This design was run with modified .lib files in place of the original ASAP7 PDK's. Gate delays, capacitances and power were changed (see the excerpt below), so these are not the results of the original ASAP7. The PDK's .lef, .gds and wire RC files are unchanged.

[src/rtl/exp_scheduler.sv]
// Round-robin scheduler sharing one pipelined exponent datapath among NREQ requesters.
// A {valid, index} tag pipeline rides alongside the datapath to route results back.
module exp_scheduler #(
  parameter int unsigned NREQ = 4,
  parameter int unsigned W    = 64,
  parameter int unsigned LAT  = 4
) (
  input  logic                clk,
  input  logic                rst_n,
  input  logic [NREQ-1:0]     req,
  input  logic [NREQ*W-1:0]   req_x,
  output logic [NREQ-1:0]     gnt,
  output logic                exp_vld,
  output logic [W-1:0]        exp_x,
  input  logic [W-1:0]        exp_y,
  output logic [NREQ-1:0]     rsp_valid,
  output logic [W-1:0]        rsp_data,
  output logic [NREQ-1:0]     pending,
  output logic                idle
);

  localparam int unsigned IW = (NREQ > 1) ? $clog2(NREQ) : 1;

  logic [IW-1:0]          ptr_q, ptr_d;
  logic [NREQ-1:0]        pending_q, pending_d;
  logic                   exp_vld_q, exp_vld_d;
  logic [W-1:0]           exp_x_q, exp_x_d;
  logic [IW-1:0]          iss_idx_q, iss_idx_d;
  logic [LAT-1:0]         tag_vld_q, tag_vld_d;
  logic [LAT-1:0][IW-1:0] tag_idx_q, tag_idx_d;
  logic [NREQ-1:0]        rsp_valid_q, rsp_valid_d;
  logic [W-1:0]           rsp_data_q, rsp_data_d;

  logic [NREQ-1:0]        eligible;
  logic [IW:0]            cand;
  logic                   gnt_any;
  logic [IW-1:0]          gnt_idx;
  logic                   tag_exit;
  logic [IW-1:0]          exit_idx;

  // Round-robin search from ptr for the first requester without an outstanding op
  always_comb begin
    eligible = req & ~pending_q;
    cand     = '0;
    gnt_any  = 1'b0;
    gnt_idx  = '0;
    for (int unsigned k = 0; k < NREQ; k++) begin
      cand = {1'b0, ptr_q} + (IW+1)'(k);
      if (cand >= (IW+1)'(NREQ)) begin
        cand = cand - (IW+1)'(NREQ);
      end
      if (!gnt_any && eligible[cand[IW-1:0]]) begin
        gnt_any = 1'b1;
        gnt_idx = cand[IW-1:0];
      end
    end
    // Grant is suppressed combinationally while reset is asserted
    if (!rst_n) begin
      gnt_any = 1'b0;
    end
    gnt = gnt_any ? (NREQ'(1) << gnt_idx) : '0;
  end

  // Issue, tag shift, response capture and pending bookkeeping
  always_comb begin
    ptr_d       = ptr_q;
    pending_d   = pending_q;
    exp_vld_d   = gnt_any;
    exp_x_d     = exp_x_q;
    iss_idx_d   = iss_idx_q;
    tag_vld_d   = '0;
    tag_idx_d   = '0;
    rsp_valid_d = '0;
    rsp_data_d  = rsp_data_q;

    // Tag enters alongside exp_vld so that it leaves the last stage with exp_y
    tag_vld_d[0] = exp_vld_q;
    tag_idx_d[0] = iss_idx_q;
    for (int unsigned k = 1; k < LAT; k++) begin
      tag_vld_d[k] = tag_vld_q[k-1];
      tag_idx_d[k] = tag_idx_q[k-1];
    end

    tag_exit = tag_vld_q[LAT-1];
    exit_idx = tag_idx_q[LAT-1];

    if (tag_exit) begin
      rsp_valid_d = NREQ'(1) << exit_idx;
      rsp_data_d  = exp_y;
      pending_d   = pending_d & ~(NREQ'(1) << exit_idx);
    end

    if (gnt_any) begin
      exp_x_d   = req_x[32'(gnt_idx) * W +: W];
      iss_idx_d = gnt_idx;
      pending_d = pending_d | (NREQ'(1) << gnt_idx);
      ptr_d     = (gnt_idx == IW'(NREQ - 1)) ? '0 : gnt_idx + IW'(1);
    end
  end

  // State registers with synchronous active-low reset
  always_ff @(posedge clk) begin
    if (!rst_n) begin
      ptr_q       <= '0;
      pending_q   <= '0;
      exp_vld_q   <= 1'b0;
      exp_x_q     <= '0;
      iss_idx_q   <= '0;
      tag_vld_q   <= '0;
      tag_idx_q   <= '0;
      rsp_valid_q <= '0;
      rsp_data_q  <= '0;
    end else begin
      ptr_q       <= ptr_d;
      pending_q   <= pending_d;
      exp_vld_q   <= exp_vld_d;
      exp_x_q     <= exp_x_d;
      iss_idx_q   <= iss_idx_d;
      tag_vld_q   <= tag_vld_d;
      tag_idx_q   <= tag_idx_d;
      rsp_valid_q <= rsp_valid_d;
      rsp_data_q  <= rsp_data_d;
    end
  end

  assign exp_vld   = exp_vld_q;
  assign exp_x     = exp_x_q;
  assign rsp_valid = rsp_valid_q;
  assign rsp_data  = rsp_data_q;
  assign pending   = pending_q;
  // Idle when nothing is outstanding and nothing is travelling down the tag pipe
  assign idle      = ~|pending_q & ~|tag_vld_q & ~exp_vld_q;

endmodule
[config.mk]
export PLATFORM = asap7
export DESIGN_NAME = exp_scheduler
export DESIGN_NICKNAME = d
export VERILOG_FILES = /design/src/rtl/exp_scheduler.sv
export SDC_FILE = /design/constraint.sdc
export NUM_CORES = 1
export LEC_CHECK = 0
export ABC_AREA = 1
export BC_NLDM_LIB_FILES = /design/modified/asap7sc7p5t_AO_RVT_FF_nldm_211120.lib /design/modified/asap7sc7p5t_INVBUF_RVT_FF_nldm_220122.lib /design/modified/asap7sc7p5t_OA_RVT_FF_nldm_211120.lib /design/modified/asap7sc7p5t_SIMPLE_RVT_FF_nldm_211120.lib /design/modified/asap7sc7p5t_SEQ_RVT_FF_nldm_220123.lib
export BUFFER_PORTS_ARGS = -buffer_cell BUFx4_ASAP7_75t_R
export CAP_MARGIN = 20
export CORE_ASPECT_RATIO = 0.7
export CORE_MARGIN = 1.5
export CORE_UTILIZATION = 40
export CORNER = BC
export DETAILED_ROUTE_END_ITERATION = 8
export PLACE_DENSITY = 0.72
export SLEW_MARGIN = 20
export SYNTH_ARGS = -nofsm -noshare
export SYNTH_HDL_FRONTEND = slang
export SYNTH_SLANG_ARGS = --single-unit
[constraint.sdc]
# times in ps, capacitances in fF
create_clock -name clk -period 850 [get_ports clk]
set_input_delay 42.5 -clock clk [delete_from_list [all_inputs] [get_ports clk]]
set_output_delay 42.5 -clock clk [all_outputs]
set_load 2 [all_outputs]
[asap7_excerpts/config.mk]
# Excerpt of asap7/config.mk
# A value set with ?= is a default, which the design's own settings replace.
export DONT_USE_CELLS          = *x1p*_ASAP7* *xp*_ASAP7*
export DONT_USE_CELLS          += SDF* ICG*
export PLACE_DENSITY ?= 0.60
export MIN_ROUTING_LAYER       ?= M2
export MIN_CLK_ROUTING_LAYER   ?= M4
export MAX_ROUTING_LAYER       ?= M7
[asap7_excerpts/tech.lef]
# Excerpt of asap7/lef/asap7_tech_1x_201209.lef
LAYER M2
  TYPE ROUTING ;
  DIRECTION HORIZONTAL ;
  WIDTH 0.018 ;
  PITCH 0.045 0.036 ;
END M2
LAYER M3
  TYPE ROUTING ;
  DIRECTION VERTICAL ;
  PITCH 0.036 ;
  WIDTH 0.018 ;
END M3
LAYER M4
  TYPE ROUTING ;
  DIRECTION HORIZONTAL ;
  PITCH 0.048 ;
  WIDTH 0.024 ;
END M4
LAYER M5
  TYPE ROUTING ;
  DIRECTION VERTICAL ;
  PITCH 0.048 ;
  WIDTH 0.024 ;
END M5
LAYER M6
  TYPE ROUTING ;
  DIRECTION HORIZONTAL ;
  PITCH 0.064 ;
  WIDTH 0.032 ;
END M6
LAYER M7
  TYPE ROUTING ;
  DIRECTION VERTICAL ;
  PITCH 0.064 ;
  WIDTH 0.032 ;
  TYPE ROUTING ;
  DIRECTION VERTICAL ;
END M7
# Excerpt of asap7/lef/asap7sc7p5t_28_R_1x_220121a.lef
SITE asap7sc7p5t
  CLASS CORE ;
  SIZE 0.054 BY 0.270 ;
END asap7sc7p5t
[asap7_excerpts/setRC.tcl]
# Excerpt of asap7/setRC.tcl
# kohm/um and fF/um, for estimates until the routed wires are extracted.
set_layer_rc -layer M2 -resistance 4.62311E-02 -capacitance 1.84542E-01
set_layer_rc -layer M3 -resistance 3.63251E-02 -capacitance 1.53955E-01
set_layer_rc -layer M4 -resistance 2.03083E-02 -capacitance 1.89434E-01
set_layer_rc -layer M5 -resistance 1.93005E-02 -capacitance 1.71593E-01
set_layer_rc -layer M6 -resistance 1.18619E-02 -capacitance 1.76146E-01
set_layer_rc -layer M7 -resistance 1.25311E-02 -capacitance 1.47030E-01
set_wire_rc -signal -resistance 3.23151E-02 -capacitance 1.73323E-01
set_wire_rc -clock -resistance 5.13971E-02 -capacitance 1.44549E-01
[asap7_excerpts/modified/cells.lib]
/* Modified .lib (not the original ASAP7 values) */
/* Excerpt of the modified library that the flow read. Cells: for some kinds of gate, the type with
   the most instances after synthesis (run 1). It also covers part of the worst setup path after
   layout (run 1). Delay tables are given for some arcs of that path, cut to the rows and columns
   near its slews and loads. Where several tables fit an arc's edges, the slowest sets its delay;
   tables that set no delay on this path are left out. Further tables are examples, with their first
   few index points only. All files have the units and conditions of the first. Other cells,
   attributes and tables are omitted. */
/* /design/modified/asap7sc7p5t_AO_RVT_FF_nldm_211120.lib (modified) */
library (asap7sc7p5t_AO_RVT_FF_nldm_211120) {
  delay_model : table_lookup;
  capacitive_load_unit (1,ff);
  leakage_power_unit : "1pW";
  time_unit : "1ps";
  voltage_unit : "1V";
  input_threshold_pct_fall : 50;
  input_threshold_pct_rise : 50;
  nom_voltage : 0.77;
  output_threshold_pct_fall : 50;
  output_threshold_pct_rise : 50;
  slew_lower_threshold_pct_fall : 10;
  slew_lower_threshold_pct_rise : 10;
  slew_upper_threshold_pct_fall : 90;
  slew_upper_threshold_pct_rise : 90;
  lu_table_template (delay_template_7x7_x1) {
    variable_1 : input_net_transition;
    variable_2 : total_output_net_capacitance;
  }
  power_lut_template (power_template_7x7_x1) {
    variable_1 : input_transition_time;
    variable_2 : total_output_net_capacitance;
  }
  cell (AO21x1_ASAP7_75t_R) {
    area : 0.08748;
    pin (Y) {
      direction : output;
      function : "(A1 * A2) + (B)";
      max_capacitance : 46.08;
      timing () {
        related_pin : "B";
        timing_sense : positive_unate;
        timing_type : combinational;
        when : "(!A1 * A2)";
        cell_rise (delay_template_7x7_x1) {
          index_1 ("40, 80");
          index_2 ("2.88, 5.76");
          values ( \
            "27.4981, 36.7151", \
            "31.9055, 41.1214" \
          );
        }
      }
    }
    pin (A1) {
      direction : input;
      capacitance : 0.76881;
    }
    pin (A2) {
      direction : input;
      capacitance : 0.786375;
    }
    pin (B) {
      direction : input;
      capacitance : 0.786734;
    }
  }
  cell (AOI21x1_ASAP7_75t_R) {
    area : 0.11664;
    leakage_power () {
      value : 151.082;
    }
    pin (Y) {
      direction : output;
      function : "(!A1 * !B) + (!A2 * !B)";
      max_capacitance : 23.04;
      internal_power () {
        related_pin : "B";
        when : "(!A1 * !A2)";
        rise_power (power_template_7x7_x1) {
          index_1 ("5, 10, 20");
          index_2 ("0.36, 0.72");
          values ( \
            "0.30856, 0.313103", \
            "0.303367, 0.305888", \
            "0.3074, 0.308302" \
          );
        }
      }
    }
    pin (A1) {
      direction : input;
      capacitance : 1.53734;
    }
    pin (A2) {
      direction : input;
      capacitance : 1.35131;
    }
    pin (B) {
      direction : input;
      capacitance : 1.53961;
    }
  }
}
/* /design/modified/asap7sc7p5t_INVBUF_RVT_FF_nldm_220122.lib (modified) */
library (asap7sc7p5t_INVBUF_RVT_FF_nldm_211120) {
  lu_table_template (delay_template_7x7_x1) {
    variable_1 : input_net_transition;
    variable_2 : total_output_net_capacitance;
  }
  cell (BUFx2_ASAP7_75t_R) {
    area : 0.0729;
    leakage_power () {
      value : 94.8067;
    }
    pin (Y) {
      direction : output;
      function : "A";
      max_capacitance : 92.16;
      timing () {
        related_pin : "A";
        timing_sense : positive_unate;
        timing_type : combinational;
        cell_rise (delay_template_7x7_x1) {
          index_1 ("10, 20, 40");
          index_2 ("1.44, 2.88");
          values ( \
            "26.3063, 30.5279", \
            "31.3071, 35.5024", \
            "38.0964, 42.4267" \
          );
        }
      }
    }
    pin (A) {
      direction : input;
      capacitance : 0.565501;
    }
  }
  cell (INVx1_ASAP7_75t_R) {
    area : 0.04374;
    leakage_power () {
      value : 43.3795;
    }
    pin (Y) {
      direction : output;
      function : "!A";
      max_capacitance : 46.08;
      timing () {
        related_pin : "A";
        timing_sense : negative_unate;
        timing_type : combinational;
        cell_rise (delay_template_7x7_x1) {
          index_1 ("10, 20, 40, 80, 160, 320");
          index_2 ("1.44, 2.88, 5.76");
          values ( \
            "10.0883, 14.4764, 23.216", \
            "13.2878, 18.4854, 27.2296", \
            "17.6941, 24.6568, 35.1999", \
            "23.9087, 33.1901, 47.3838", \
            "32.5511, 44.9175, 64.2845", \
            "45.13, 61.7533, 87.3126" \
          );
        }
      }
    }
    pin (A) {
      direction : input;
      capacitance : 0.676879;
    }
  }
}
/* /design/modified/asap7sc7p5t_OA_RVT_FF_nldm_211120.lib (modified) */
library (asap7sc7p5t_OA_RVT_FF_nldm_211120) {
  lu_table_template (delay_template_7x7_x1) {
    variable_1 : input_net_transition;
    variable_2 : total_output_net_capacitance;
  }
  cell (OA21x2_ASAP7_75t_R) {
    area : 0.10206;
    leakage_power () {
      value : 206.004;
    }
    pin (Y) {
      direction : output;
      function : "(A1 * B) + (A2 * B)";
      max_capacitance : 92.16;
      timing () {
        related_pin : "A1";
        timing_sense : positive_unate;
        timing_type : combinational;
        cell_rise (delay_template_7x7_x1) {
          index_1 ("5, 10");
          index_2 ("1.44, 2.88, 5.76");
          values ( \
            "29.9822, 34.8333, 43.1427", \
            "32.7837, 37.636, 45.939" \
          );
        }
      }
    }
    pin (A1) {
      direction : input;
      capacitance : 0.742028;
    }
    pin (A2) {
      direction : input;
      capacitance : 0.778188;
    }
    pin (B) {
      direction : input;
      capacitance : 0.763585;
    }
  }
}
/* /design/modified/asap7sc7p5t_SIMPLE_RVT_FF_nldm_211120.lib (modified) */
library (asap7sc7p5t_SIMPLE_RVT_FF_nldm_250407) {
  lu_table_template (delay_template_7x7) {
    variable_1 : input_net_transition;
    variable_2 : total_output_net_capacitance;
  }
  power_lut_template (power_template_7x7) {
    variable_1 : input_transition_time;
    variable_2 : total_output_net_capacitance;
  }
  cell (AND3x1_ASAP7_75t_R) {
    area : 0.08748;
    cell_leakage_power : 79.9581;
    leakage_power () {
      value : 79.9581;
    }
    pin (Y) {
      direction : output;
      function : "(A * B * C)";
      max_capacitance : 46.08;
      timing () {
        related_pin : "A";
        timing_sense : positive_unate;
        timing_type : combinational;
        cell_rise (delay_template_7x7) {
          index_1 ("5, 10");
          index_2 ("0.72, 1.44");
          values ( \
            "24.0516, 27.9606", \
            "25.969, 29.8563" \
          );
        }
      }
    }
    pin (A) {
      direction : input;
      capacitance : 0.75132;
    }
    pin (B) {
      direction : input;
      capacitance : 0.704314;
    }
    pin (C) {
      direction : input;
      capacitance : 0.74223;
    }
  }
  cell (NAND2x1_ASAP7_75t_R) {
    area : 0.08748;
    cell_leakage_power : 77.4042;
    leakage_power () {
      value : 77.4042;
    }
    pin (Y) {
      direction : output;
      function : "(!A) + (!B)";
      max_capacitance : 46.08;
    }
    pin (A) {
      direction : input;
      capacitance : 1.07898;
    }
    pin (B) {
      direction : input;
      capacitance : 1.08055;
    }
  }
  cell (NAND3x1_ASAP7_75t_R) {
    area : 0.16038;
    pin (Y) {
      direction : output;
      function : "(!A) + (!B) + (!C)";
      max_capacitance : 46.08;
      timing () {
        related_pin : "C";
        timing_sense : negative_unate;
        timing_type : combinational;
        cell_rise (delay_template_7x7) {
          index_1 ("160, 320");
          index_2 ("0.72, 1.44");
          values ( \
            "62.5317, 69.2718", \
            "92.3294, 100.688" \
          );
        }
      }
    }
    pin (A) {
      direction : input;
      capacitance : 1.42068;
    }
    pin (B) {
      direction : input;
      capacitance : 1.38196;
    }
    pin (C) {
      direction : input;
      capacitance : 1.33341;
    }
  }
  cell (NOR2x1_ASAP7_75t_R) {
    area : 0.08748;
    cell_leakage_power : 59.176;
    leakage_power () {
      value : 59.176;
    }
    pin (Y) {
      direction : output;
      function : "(!A * !B)";
      max_capacitance : 46.08;
      timing () {
        related_pin : "A";
        timing_sense : negative_unate;
        timing_type : combinational;
        cell_rise (delay_template_7x7) {
          index_1 ("5, 10, 20, 40");
          index_2 ("0.72, 1.44");
          values ( \
            "8.71783, 11.145", \
            "10.2837, 12.7884", \
            "12.3011, 15.2874", \
            "15.0123, 18.6867" \
          );
        }
      }
      internal_power () {
        related_pin : "B";
        rise_power (power_template_7x7) {
          index_1 ("5, 10");
          index_2 ("0.72, 1.44");
          values ( \
            "0.49536, 0.506808", \
            "0.482633, 0.492126" \
          );
        }
      }
    }
    pin (A) {
      direction : input;
      capacitance : 1.37269;
    }
    pin (B) {
      direction : input;
      capacitance : 1.39128;
    }
  }
  cell (OR2x2_ASAP7_75t_R) {
    area : 0.08748;
    cell_leakage_power : 111.071;
    leakage_power () {
      value : 111.071;
    }
    pin (Y) {
      direction : output;
      function : "(A) + (B)";
      max_capacitance : 92.16;
      timing () {
        related_pin : "A";
        timing_sense : positive_unate;
        timing_type : combinational;
        cell_rise (delay_template_7x7) {
          index_1 ("5, 10, 20");
          index_2 ("1.44, 2.88, 5.76");
          values ( \
            "21.1399, 24.6257, 30.7708", \
            "23.4497, 26.9265, 33.083", \
            "27.8031, 31.2798, 37.42" \
          );
        }
      }
    }
    pin (A) {
      direction : input;
      capacitance : 0.585601;
    }
    pin (B) {
      direction : input;
      capacitance : 0.583483;
    }
  }
  cell (XNOR2x2_ASAP7_75t_R) {
    area : 0.16038;
    cell_leakage_power : 145.103;
    leakage_power () {
      value : 145.103;
    }
    pin (Y) {
      direction : output;
      function : "(A * B) + (!A * !B)";
      max_capacitance : 92.16;
      timing () {
        related_pin : "A";
        timing_sense : non_unate;
        timing_type : combinational;
        cell_rise (delay_template_7x7) {
          index_1 ("5, 10");
          index_2 ("1.44, 2.88");
          values ( \
            "24.8824, 27.6032", \
            "26.2688, 28.9962" \
          );
        }
      }
    }
    pin (A) {
      direction : input;
      capacitance : 1.50431;
    }
    pin (B) {
      direction : input;
      capacitance : 1.40993;
    }
  }
}
/* /design/modified/asap7sc7p5t_SEQ_RVT_FF_nldm_220123.lib (modified) */
library (asap7sc7p5t_SEQ_RVT_FF_nldm_220123) {
  lu_table_template (delay_template_7x7) {
    variable_1 : input_net_transition;
    variable_2 : total_output_net_capacitance;
  }
  power_lut_template (passive_power_template_7x1) {
    variable_1 : input_transition_time;
  }
  cell (DFFHQNx1_ASAP7_75t_R) {
    area : 0.2916;
    leakage_power () {
      value : 156.726;
    }
    pin (QN) {
      direction : output;
      function : "IQN";
      max_capacitance : 46.08;
      timing () {
        related_pin : "CLK";
        timing_sense : non_unate;
        timing_type : rising_edge;
        cell_fall (delay_template_7x7) {
          index_1 ("10, 20, 40");
          index_2 ("11.52, 23.04");
          values ( \
            "100.743, 141.926", \
            "104.885, 146.024", \
            "110.788, 151.947" \
          );
        }
      }
    }
    pin (CLK) {
      direction : input;
      capacitance : 0.636852;
      internal_power () {
        when : "(!D * !QN)";
        fall_power (passive_power_template_7x1) {
          index_1 ("5, 10, 20");
          values ( \
            "0.510957, 0.506832, 0.503161" \
          );
        }
      }
    }
    pin (D) {
      direction : input;
      capacitance : 0.758047;
    }
    ff (IQN,IQNN) {
      clocked_on : "CLK";
      next_state : "!D";
    }
  }
}
Results with the modified .lib:
---- Word-level counts from Yosys, hierarchy flattened ----
Cells that the tools add are included.
word-level totals
  bits in registers ....................... 153
  output and inout port bits .............. 142
  word-level logic and storage cells ...... 76
operators by class
  add/sub/neg operators ................... 8
  magnitude comparators ................... 8
  equal/unequal tests ..................... 1
  shift operators ......................... 3
  mux-type cells .......................... 25
  bitwise gates (word level) .............. 8
  reduce and logical (&&, ||, !) cells .... 11
operators by type and width
  operator             count
  $shiftx 256x9->64    1
  $mux 2               9
  $lt 2x3->1 const B   4
  $mux 4               3
  $ge 3x3->1 const B   3
  $mux 1               9
  $and 4x4->4          2
  $bmux 1 s2           4
  $not 4->4            2
  $reduce_or 4->1      2
  $shl 1x2->4 const A  2
  $sub 2x1->2 const B  4
  $add 2x2->3 const B  2
  $logic_not 1->1      5
  $or 4x4->4           1
  $add 2x1->3 const B  1
  $ge 2x3->1 const B   1
  $logic_and 1x1->1    3
  $add 2x1->2 const B  1
  $and 1x1->1          2
  $eq 2x2->1 const B   1
  $reduce_and 2->1     1
  $not 1->1            1

---- Depth between registers and ports, before layout ----
Gate-level depths: netlist (run 1).
  depth in word-level cells ............... 17
  gate-level depth with buffers ........... 15
  mapped depth without buffers ............ 13

---- Worst setup path before layout (run 1) ----
OpenSTA, ideal clock, no wires.
  path type ............................... flip-flop to output port
  start point ............................. reg ptr_q[0]
  end point ............................... out gnt[1]
  data arrival time ....................... 433.3 ps
  required time ........................... 807.5 ps
  path slack .............................. 374.2 ps
  stages on the path, launching flop included .. 14
  buffers on the path ..................... 2
  cell sequence ........................... DFFHQNx1 -> BUFx6f -> AOI21x1 -> INVx1 -> NAND2x1 -> NAND2x1 -> NOR2x1 -> NAND2x1 -> NAND2x1 -> NAND2x2 -> BUFx2 -> NOR2x1 -> NAND2x1 -> INVx1
on the way
  longest elaborated chain between the ends .. 16
  elaborated cells between the ends (all ways) .. 40
  classes of those cells .................. add/sub: 7; order compare: 4; shift: 1; mux: 22; reduce/logical: 6
ends and longest elaborated chain
  what                                                  RTL line  RTL
  start: declaration                                    24        logic [IW-1:0] ptr_q, ptr_d;
  start signal: assignment                              114       ptr_q <= ptr_d;
  branches (longest 15 deep; another with $add 2x1->3)  n/a
  $mux 4 (*)                                            61        gnt = gnt_any ? (NREQ'(1) << gnt_idx) : '0;
  end: declaration                                      12        output logic [NREQ-1:0] gnt,
Every way passes the cells marked *. The select of a mux whose other input is x is not followed.

---- Worst setup path in the final report (run 1) ----
  start point ............................. reg ptr_q[0]
  end point ............................... reg exp_x_q[61] (netlist: exp_x[61])
on the way
  longest elaborated chain between the ends .. 15
  elaborated cells between the ends (all ways) .. 39
  classes of those cells .................. add/sub: 7; order compare: 4; shift: 1; mux: 21; reduce/logical: 6
ends and longest elaborated chain
  what                                                  RTL line  RTL
  branches (longest 15 deep; another with $add 2x1->3)  n/a
  end signal: assignment                                117       exp_x_q <= exp_x_d;
  end: declaration                                      27        logic [W-1:0] exp_x_q, exp_x_d;
Several ways; the timed one is not identified. The select of a mux whose other input is x is not followed.
A chain may end at the register's enable or synchronous reset.

---- Use of the excerpt's cells after synthesis (run 1) ----
instances and area
  cell              count  total area (µm²)
  INVx1             277    12.116
  AOI21x1           246    28.693
  NOR2x1            239    20.908
  DFFHQNx1          153    44.615
  OA21x2            128    13.064
  NAND2x1           78     6.823
  BUFx2             65     4.738
  OR2x2             38     3.324
  NAND3x1           33     5.293
  AO21x1            22     1.925
  AND3x1            4      0.350
  XNOR2x2           1      0.160
  other types (15)  47     5.234
  all cells         1331   147.243

---- Cell delays on the worst setup path of the routed design (run 1) ----
With extracted wires. A load is pins plus wire; the timer also models wire resistance, so a delay can differ from the table's value at that load.
launch
  path type ............................... flip-flop to flip-flop
  clock arrival at the launching flip-flop .. 113.4 ps
arcs
  cell      timing arc  edges         input wire delay (ps)  input slew (ps)  load capacitance (fF)  arc delay (ps)
  DFFHQNx1  CLK to QN   rise to fall  0.0                    23.3             17.33                  126.0
  INVx1     A to Y      fall to rise  1.1                    147.3            5.36                   58.7
  AO21x1    B to Y      rise to rise  0.2                    75.7             4.76                   37.2
  AOI21x1   A2 to Y     rise to fall  0.5                    39.3             1.44                   14.6
  NOR2x1    B to Y      fall to rise  0.1                    18.7             3.85                   23.3
  NOR2x1    B to Y      rise to fall  0.3                    35.1             2.47                   22.0
  INVx1     A to Y      fall to rise  0.3                    27.9             2.31                   18.5
  NAND2x2   B to Y      rise to fall  0.2                    23.8             25.49                  47.7
  BUFx6f    A to Y      fall to fall  6.7                    105.5            79.45                  85.9
  BUFx6f    A to Y      fall to fall  33.6                   183.6            81.82                  115.1
  NAND3x1   C to Y      fall to rise  33.8                   185.1            1.43                   74.1
  AOI21x1   A2 to Y     rise to fall  0.1                    70.7             0.70                   13.9
  BUFx2     A to Y      fall to fall  0.1                    32.5             1.65                   39.2
  NOR2x1    A to Y      fall to rise  0.2                    15.3             0.62                   11.0
  BUFx2     A to Y      rise to rise  0.0                    15.5             1.51                   29.2
  AOI21x1   A2 to Y     rise to fall  0.1                    14.5             0.81                   9.3
at the end point
  data arrival time ....................... 916.7 ps
  required time ........................... 955.7 ps
  path slack .............................. 39.0 ps

Results with the modified .lib:
==> results of run 1 <==
==> cell type report <==
cell class / instances / area [um2]
repair buffers: 787 / 73.44
inverters: 281 / 12.42
multi-input cells: 809 / 83.43
clock inverters: 11 / 2.683
flip-flops and latches: 153 / 44.63
well taps: 118 / 3.441
fillers: 1846 / 138.1
clock buffers: 21 / 6.590
==> flip-flops by register name, indices dropped and copies added (netlist names) <==
signal     count
exit_idx       2
exp_vld        1
exp_x         64
iss_idx_q      2
pending        4
ptr_q          2
rsp_data      64
rsp_valid      4
tag_idx_d      6
tag_vld_q      4
==> path summary, 6_finish.rpt <==
check	start	endpoint	slack [ps]	depth (start not counted)
worst min register to register	tag_idx_d[5]$_SDFF_PN0_	tag_idx_d[7]$_SDFF_PN0_	48	1
worst min-delay path	req_x[22]	exp_x[22]$_SDFFE_PN0P_	3	6
worst max-delay path	ptr_q[0]$_SDFFE_PN0P_	exp_x[61]$_SDFFE_PN0P_	39	15
worst max register to register	ptr_q[0]$_SDFFE_PN0P_	exp_x[61]$_SDFFE_PN0P_	39	15
==> placed cells by master (no fill, tap or decap), types with 2 or more instances in the layout <==
| master | netlist | routed |
|---|---|---|
| NAND2x2 | 2 | 5 |
| NAND2x1 | 78 | 75 |
| AOI21x1 | 246 | 246 |
| INVx2 | 3 | 4 |
| AND2x2 | 3 | 3 |
| BUFx10 | 0 | 2 |
| NAND3x1 | 33 | 33 |
| OR2x2 | 38 | 38 |
| AOI211x1 | 3 | 3 |
| CKINVDCx6p67 | 0 | 2 |
| BUFx16f | 0 | 26 |
| INVx8 | 0 | 2 |
| AND3x1 | 4 | 4 |
| AOI22x1 | 5 | 5 |
| INVx1 | 277 | 275 |
| DFFHQNx1 | 153 | 152 |
| NOR2x2 | 0 | 2 |
| BUFx6f | 4 | 8 |
| BUFx2 | 65 | 296 |
| OA21x2 | 128 | 128 |
| INVx3 | 1 | 2 |
| NOR2x1 | 239 | 237 |
| BUFx3 | 13 | 8 |
| BUFx4 | 2 | 467 |
| CKINVDCx8 | 0 | 3 |
| OR3x1 | 4 | 4 |
| AO21x1 | 22 | 22 |
==> synth_stat cells <==
library cell	number	share of area, %
BUFx5	1	0.079
NOR2x1	239	14
AND5x1	1	0.079
BUFx4	2	0.14
AOI22x1	5	0.50
AOI21x1	246	19
BUFx4f	3	0.24
NAND3x1	33	3.6
AND3x1	4	0.24
XOR2x2	1	0.11
BUFx3	13	0.77
INVx3	1	0.050
NAND2x2	2	0.20
AOI211x1	3	0.36
AND2x2	3	0.18
XNOR2x2	1	0.11
NAND2x1	78	4.6
OA21x2	128	8.9
BUFx6f	4	0.40
DFFHQNx1	153	30
INVx1	277	8.2
INVx2	3	0.12
NOR3x1	1	0.11
OR3x1	4	0.24
AO21x1	22	1.3
BUFx2	65	3.2
OR2x2	38	2.3
==> per-layer routing <==
layer,up-vias,global-route usage [%],part of all wire [%]
M4,354,6.736,14
M6,4,0,0
M2,6978,23.29,34
M1,5528,-,-
M3,926,20.63,43
M5,6,6.007,9.0
M7,-,0,0
==> where the power goes <==
group | total [W] | internal [W] | switching, W
combinational | 0.00173 | 0.000753 | 0.000974
clock | 0.000409 | 0.000241 | 0.000168
sequential | 0.000322 | 0.000270 | 0.0000516
total | 0.00246 | 0.00126 | 0.00119
==> worst max-delay path: stages, from the launching register on <==
cell and delay, ps:
DFFHQNx1 126, INVx1 59, AO21x1 37, AOI21x1 15, NOR2x1 23, NOR2x1 22
INVx1 19, NAND2x2 48, BUFx6f 86, BUFx6f 115, NAND3x1 74, AOI21x1 14
BUFx2 39, NOR2x1 11, BUFx2 29, AOI21x1 9
==> what timing repair did <==
| action | in CTS | in global routing |
|---|---|---|
| gates resized for setup | 0 | 0 |
| hold buffers | 296 | 0 |
| hold endpoints to repair | 128 | 0 |
==> kinds of logic (layout without fill, tap and decap cells) <==
family	count (synthesis)	in the layout	synth area share, %
flops	153	153	30.30
compound gates	404	404	30.52
buf+inv	369	1100	13.24
xor+xnor	2	2	0.2178
simple gates	403	403	25.73
==> stage by stage <==
step                hold slack (ps)  util, %  worst slack (ps)
floorplan                     52.47        -             374.2
global placement              52.70    52.96             132.3
detailed placement            52.81    52.96             120.4
CTS                          0.3998    61.42             25.79
global route                 0.8410    62.14             18.52
finish                        2.835    62.14             38.96
==> metrics.yaml, run 1 <==
min_path:
  min_path_type: "input pin to flip-flop"
clocking:
  cts_setup_buffers: 0
  clk_pin_slew_ps: 23
  cts_root_buf: "BUFx8"
  cts_inserted_buffers: 17
  ctsLongestPathBuffers: 2
  cts_tree: "built"
  ctsHtreeMaxLevel: 4
  clk_latency_ps: 116
  cts_sinks: 153
sta:
  hold_violations: 0
  tightest_slew_ps: 267.6
  slew_headroom_pct: 16.37
  setup_violations: 0
  maxSlewViolCount: 0
  period_minus_slack_ps: 811.0
  fin_setup_tns_ps: 0
  clock_skew_ps: 8.673
  max_freq_mhz: 1233
  fin_crit_sh_pct: 95.42
  rsz0062_at_grt: "false"
grt:
  first_global_vias: 13310
  grt_usage_pct: 11.43
  grt_max_degree: 67
  grt_overflow: 0
  grt_pass1_wl_mm: 7.126
place:
  io_buffer_count: 467
  place_inst: 1842
  place_congestion: 0.5873
  hpwl_mm: 3.590
  placed_area_um2: 193.2
synthesis:
  netlist_area_um2: 147.2
  ys_warn_count: 1
  syn_inst: 1331
  syn-num-nets: 1657
  yosysUniqueCellTypes: 27
  ys_ff_latch: 153
  syn_avg_cell_area_um2: 0.1106
  ys_seq_area_share_pct: 30.30
routing:
  firstDrtPassIters: 4
  wl_m4_um: 666
  drtAntennaViolNets: 0
  via_count: 13796
  wl_per_cell_um: 2.179
  wl_m2_mm: 1.611
  drt_iter0_markers: 192
  dr_wl_m3_mm: 2.045
  drc: 0
  wirelength_mm: 4.750
  via_per_inst: 6.328
cells_and_area:
  area_delta_synth_final_pct: 53.92
  diodes: 0
  final_layout_size_suffix_gt1_share_pct: 48.69
  stdcell_area_um2: 226.6
  layoutNonFillerInstCount: 2180
  fin_nets: 2375
power:
  power_density_nw_per_um2: 10840
  p_leak_nw: 178.3
  ir_drop_v: 0.005139
  finalPower_w: 0.002457
floorplanning:
  start_util_pct: 40.37
  dieArea_um2: 494.0
  dieHeight_um: 19.05
  row_count: 59
  die_w_um: 25.93
  ioPinCount: 468
  design.core.area_um2: 364.7
flow_run:
  maxCapViolations: 0
setup_path:
  arrival_ps: 917
  endpoint_kind: "flip-flop"
  worstSetupStartpointType: "flip-flop"
  cp_max_fo: 53
  worstSetupPathType: "flip-flop to flip-flop"
  cp.required_ps: 956
run_status:
  status: "completed"
Note: power is estimated with default switching activity, not from simulation.
==> inputs of run 2 (changes only) <==
--- a/config.mk
+++ b/config.mk
@@ -15,6 +15,7 @@
 export CORNER = BC
 export DETAILED_ROUTE_END_ITERATION = 8
 export PLACE_DENSITY = 0.72
+export RECOVER_POWER = 50
 export SLEW_MARGIN = 20
 export SYNTH_ARGS = -nofsm -noshare
 export SYNTH_HDL_FRONTEND = slang
Results with the modified .lib:
==> metrics.yaml, run 2 (synthesis gave the netlist of run 1 again) <==
run_status:
  status: "finished with violations"
  violations: "max-capacitance violations, max-slew violations"
power:
  p_leak_nw: 178.3  # about the same
  ir_drop_v: 0.005140  # about the same
  power_density_nw_per_um2: 10850  # about the same
sta:
  maxSlewViolCount: 36  # +36
  max_freq_mhz: 1233  # about the same
  hold_violations: 0  # unchanged
  setup_violations: 0  # unchanged
  clock_skew_ps: 8.673  # +0.00002000 ps
  slew_headroom_pct: -17.94  # -34 points
  tightest_slew_ps: 377.4  # +109.8 ps
  rsz0062_at_grt: "false"
  period_minus_slack_ps: 811.1  # +0.01310 ps
  whs_ps: 2.835  # -0.0005000 ps
  setup_ws_ps: 38.94  # -0.01310 ps
  fin_crit_sh_pct: 95.42  # about the same
  fin_setup_tns_ps: 0  # unchanged
routing:
  wl_per_cell_um: 2.179  # unchanged
  wirelength_mm: 4.750  # unchanged
  drtAntennaViolNets: 0  # unchanged
  drt_iter0_markers: 192  # unchanged
  via_per_inst: 6.328  # about the same
  drc: 0  # unchanged
  firstDrtPassIters: 4  # unchanged
  via_count: 13794  # -0.014%
grt:
  grt_max_degree: 67  # unchanged
  first_global_vias: 13310  # unchanged
  grt_pass1_wl_mm: 7.126  # unchanged
  grt_usage_pct: 11.43  # unchanged
  grt_overflow: 0  # unchanged
cells_and_area:
  final_cell_mix: "467 x BUFx4, 296 x BUFx2, 276 x INVx1"
  area_delta_synth_final_pct: 53.90  # about the same
  fillers: 1847  # +0.054%
  fin_nets: 2375  # unchanged
  post-route-util_pct: 62.13  # about the same
  layout_commonest_cell: "BUFx4"
  final_layout_size_suffix_gt1_share_pct: 48.64  # about the same
  diodes: 0  # unchanged
clocking:
  cts_root_buf: "BUFx8"
  cts_sinks: 153  # unchanged
  ctsLongestPathBuffers: 2  # unchanged
  ctsHtreeMaxLevel: 4  # unchanged
  cts_setup_buffers: 0  # unchanged
  cts_tree: "built"
  clk_latency_ps: 116  # about the same
  cts_inserted_buffers: 17  # unchanged
  clk_pin_slew_ps: 23  # about the same
place:
  hpwl_mm: 3.590  # unchanged
  dpl_worst_slack_ps: 120.4  # unchanged
  place_congestion: 0.5873  # unchanged
  io_buffer_count: 467  # unchanged
min_path:
  min_path_type: "input pin to flip-flop"
setup_path:
  cp_slowest_cell: "DFFHQNx1"
  arrival_ps: 917  # about the same
  crit_chain: "INVx1, AO21x1, AOI21x1, NOR2x1, NOR2x1, INVx1, NAND2x2, BUFx6f, BUFx6f, NAND3x1, AOI21x1, BUFx2, NOR2x1, BUFx2, AOI21x1"
  cp_max_fo: 53  # unchanged
  slowest_delay_ps: 126  # about the same
  worst-path-buf-inv: 6  # unchanged
  endpoint_kind: "flip-flop"
  worstSetupPathType: "flip-flop to flip-flop"
  worst_path_dominant_cell_family: "buffers and inverters"
  cp.required_ps: 956  # about the same
  worstSetupStartpointType: "flip-flop"
floorplanning:
  die_w_um: 25.93  # unchanged
  dieHeight_um: 19.05  # unchanged
  start_util_pct: 40.37  # unchanged
  row_count: 59  # unchanged
  design.core.area_um2: 364.7  # unchanged
  dieArea_um2: 494.0  # unchanged
  ioPinCount: 468  # unchanged
flow_run:
  maxCapViolations: 1  # +1
run 2: timing repair:
item                                   CTS  global route
resized for setup                        0             0
hold buffers                           296             0
endpoints found under the hold margin  128             0
run 2: layout make-up:
type                            count  area, um2  share of cell area [%]
Timing Repair Buffer              787      73.44                   32.41
Inverter                          281      12.39                   5.469
Sequential cell                   153      44.63                   19.70
Tap cell                          118      3.441                   1.518
Clock buffer                       21      6.590                   2.908
Multi-Input combinational cell    809      83.43                   36.82
Clock inverter                     11      2.683                   1.184
run 2: where the power goes:
part           switching [W]  internal (W)  total [W]
Combinational       0.000973      0.000754    0.00173
Clock               0.000168      0.000241   0.000409
Sequential         0.0000516      0.000270   0.000322
Total                0.00119       0.00126    0.00246
run 2: final timing paths:
check                                        startpoint                      end  slack (ps)  cells after the start
worst max-delay path              ptr_q[0]$_SDFFE_PN0P_   exp_x[61]$_SDFFE_PN0P_          39                     15
worst min-delay path                          req_x[22]   exp_x[22]$_SDFFE_PN0P_           3                      6
worst max register to register    ptr_q[0]$_SDFFE_PN0P_   exp_x[61]$_SDFFE_PN0P_          39                     15
worst min register to register  tag_idx_d[5]$_SDFF_PN0_  tag_idx_d[7]$_SDFF_PN0_          48                      1
run 2: worst reg2reg max path: stages, from the launching register on:
cell and delay, ps:
DFFHQNx1 126, INVx1 60, AO21x1 37, AOI21x1 15, NOR2x1 23, NOR2x1 22
INVx1 19, NAND2x2 48, BUFx6f 93, BUFx6f 149, NAND3x1 108, AOI21x1 14
BUFx2 39, NOR2x1 11, BUFx2 29, AOI21x1 9
run 2: metrics by stage:
step / total power (W) / cells / area [um2]
floorplan: 0.001514 / 1331 / 147.2
global placement: 0.001811 / 1842 / 193.2
detailed placement: 0.001822 / 1842 / 193.2
CTS: 0.002437 / 2170 / 224.0
global route: 0.002545 / 2180 / 226.6
finish: 0.002458 / 2180 / 226.6
run 2: metal layers:
| metal | vias to the layer above | routed length (um) | GRT usage, % |
|---|---|---|---|
| M3 | 926 | 2044 | 20.63 |
| M4 | 354 | 666 | 6.736 |
| M7 | - | 0 | 0 |
| M2 | 6976 | 1611 | 23.29 |
| M5 | 6 | 426 | 6.007 |
| M6 | 4 | 0 | 0 |
| M1 | 5528 | - | - |
==> inputs of run 3 (changes only) <==
--- a/config.mk
+++ b/config.mk
@@ -11,10 +11,10 @@
 export CAP_MARGIN = 20
 export CORE_ASPECT_RATIO = 0.7
 export CORE_MARGIN = 1.5
-export CORE_UTILIZATION = 40
+export CORE_UTILIZATION = 55
 export CORNER = BC
 export DETAILED_ROUTE_END_ITERATION = 8
-export PLACE_DENSITY = 0.72
+export PLACE_DENSITY = 0.93
 export RECOVER_POWER = 50
 export SLEW_MARGIN = 20
 export SYNTH_ARGS = -nofsm -noshare
Results with the modified .lib:
==> metrics.yaml, run 3 (synthesis gave the netlist of run 1 again) <==
run_status:
  status: "finished with violations"
  violations: "max-capacitance violations, max-slew violations"
clocking:
  cts_inserted_buffers: 17  # unchanged
  cts_setup_buffers: 0  # unchanged
  ctsHtreeMaxLevel: 4  # unchanged
  cts_repair_resize_count: 0  # unchanged
  cts_root_buf: "BUFx4"
  clk_pin_slew_ps: 27  # +4 ps
  ctsLongestPathBuffers: 2  # unchanged
  cts_tree: "built"
  clk_latency_ps: 125  # +9 ps
  cts_sinks: 153  # unchanged
floorplanning:
  design.core.area_um2: 263.2  # -28%
  dieArea_um2: 376.4  # -24%
  die_w_um: 22.56  # -13%
  ioPinCount: 468  # unchanged
  dieHeight_um: 16.69  # -12%
  row_count: 50  # -15%
  start_util_pct: 55.95  # +16 points
routing:
  via_count: 15755  # +14%
  drc: 0  # unchanged
  drt_iter0_markers: 293  # +53%
  drtAntennaViolNets: 0  # unchanged
  via_per_inst: 6.993  # +11%
  wirelength_mm: 5.795  # +22%
  firstDrtPassIters: 4  # unchanged
  wl_per_cell_um: 2.572  # +18%
cells_and_area:
  final_cell_mix: "467 x BUFx4, 397 x BUFx2, 276 x INVx1"
  fin_nets: 2468  # +3.9%
  layout_commonest_cell: "BUFx4"
  area_delta_synth_final_pct: 54.79
  fillers: 840  # -55%
  stdcell_area_um2: 227.9  # +0.58%
  post-route-util_pct: 86.60  # +24 points
  layoutNonFillerInstCount: 2253  # +3.3%
  final_layout_size_suffix_gt1_share_pct: 50.81  # +2.2 points
  diodes: 0  # unchanged
grt:
  grt_usage_pct: 17.14  # +5.7 points
  first_global_vias: 14904  # +12%
  grt_max_degree: 71  # +6.0%
  grt_overflow: 0  # unchanged
  grt_pass1_wl_mm: 8.165  # +15%
sta:
  setup_violations: 0  # unchanged
  tightest_slew_ps: 441.8  # +64.38 ps
  clock_skew_ps: 8.607  # -0.06597 ps
  maxSlewViolCount: 32  # -11%
  slew_headroom_pct: -38.06  # -20 points
  hold_violations: 0  # unchanged
  fin_crit_sh_pct: 94.09  # -1.3 points
  setup_ws_ps: 50.20  # +11.26 ps
  period_minus_slack_ps: 799.8  # -11.26 ps
  fin_setup_tns_ps: 0  # unchanged
  rsz0062_at_grt: "false"
  max_freq_mhz: 1250  # +1.4%
place:
  hpwl_mm: 3.386  # -5.7%
  io_buffer_count: 467  # unchanged
  placed_area_um2: 192.9  # -0.12%
  place_congestion: 0.5682  # -3.3%
  place_inst: 1826  # -0.87%
  dpl_worst_slack_ps: 194.4  # +74.05 ps
setup_path:
  critPathMostFrequentCell: "NOR2x1"
  worstRegToRegCells: 14  # -1
  slowest_delay_ps: 131  # +5 ps
  endpoint_kind: "primary output"
  crit_chain: "INVx1, AO21x1, AOI22x1, NOR2x1, NAND2x1, NOR2x1, NOR2x1, BUFx3, INVx2, AND2x2, BUFx4"
  cp.required_ps: 808  # -148 ps
  cp_max_fo: 20  # -62%
  cp_slowest_cell: "DFFHQNx1"
  worstSetupStartpointType: "flip-flop"
  arrival_ps: 757  # -159 ps
  worstSetupPathType: "flip-flop to primary output"
power:
  power_density_nw_per_um2: 10800  # -0.40%
  p_leak_nw: 177.5  # -0.42%
  ir_drop_v: 0.007002  # +36%
flow_run:
  maxCapViolations: 1  # unchanged
min_path:
  hold_depth: 6  # unchanged
  min_path_type: "input pin to flip-flop"
[run 3: worst max-delay path, delay by kind of cell (launching register included)]
family	cells	cell delay [ps]
AO/OA/AOI/OAI	2	72
buffers and inverters	4	267
flip-flops	1	131
AND/OR/NAND/NOR	5	155
[run 3: path summary, 6_finish.rpt]
check / start / slack [ps] / endpoint
max: ptr_q[0]$_SDFFE_PN0P_ / 50 / gnt[3]
min: req_x[132] / 0.9 / exp_x[4]$_SDFFE_PN0P_
min reg2reg: tag_idx_d[7]$_SDFF_PN0_ / 50 / exit_idx[1]$_SDFF_PN0_
max reg2reg: ptr_q[0]$_SDFFE_PN0P_ / 88 / exp_x[50]$_SDFFE_PN0P_
[run 3: cell type report]
type / instances / area, um2 / area share (%)
repair buffers: 880 / 78.92 / 34.63
multi-input cells: 809 / 83.43 / 36.60
well taps: 100 / 2.916 / 1.279
inverters: 281 / 12.39 / 5.438
clock inverters: 11 / 1.618 / 0.7101
clock buffers: 19 / 4.010 / 1.759
flip-flops and latches: 153 / 44.63 / 19.58
[run 3: repair_timing]
action                                  CTS  global route
endpoints found under the setup margin    0             0
hold buffers                            373            22
hold endpoints to repair                128            17
[run 3: per-stage QoR]
| stage | power, W | hold WS (ps) |
|---|---|---|
| after floorplan | 0.001514 | 52.47 |
| after CTS | 0.002341 | -6.443 |
| after detailed placement | 0.001796 | 53.32 |
| final | 0.002463 | 0.9067 |
| after global routing | 0.002508 | -1.047 |
| after global placement | 0.001781 | 52.54 |
[run 3: per-layer routing]
| metal | vias up | GRT usage [%] | wire length (um) |
|---|---|---|---|
| M1 | 5712 | - | - |
| M2 | 7971 | 32.32 | 1579 |
| M4 | 409 | 9.197 | 942 |
| M5 | 6 | 7.396 | 461 |
| M3 | 1657 | 34.91 | 2811 |
| M7 | - | 0 | 0 |
| M6 | 0 | 0 | 0 |
[run 3: power by group]
group          internal [W]  switching [W]
logic              0.000799        0.00105
registers          0.000270      0.0000561
clock network      0.000146       0.000142
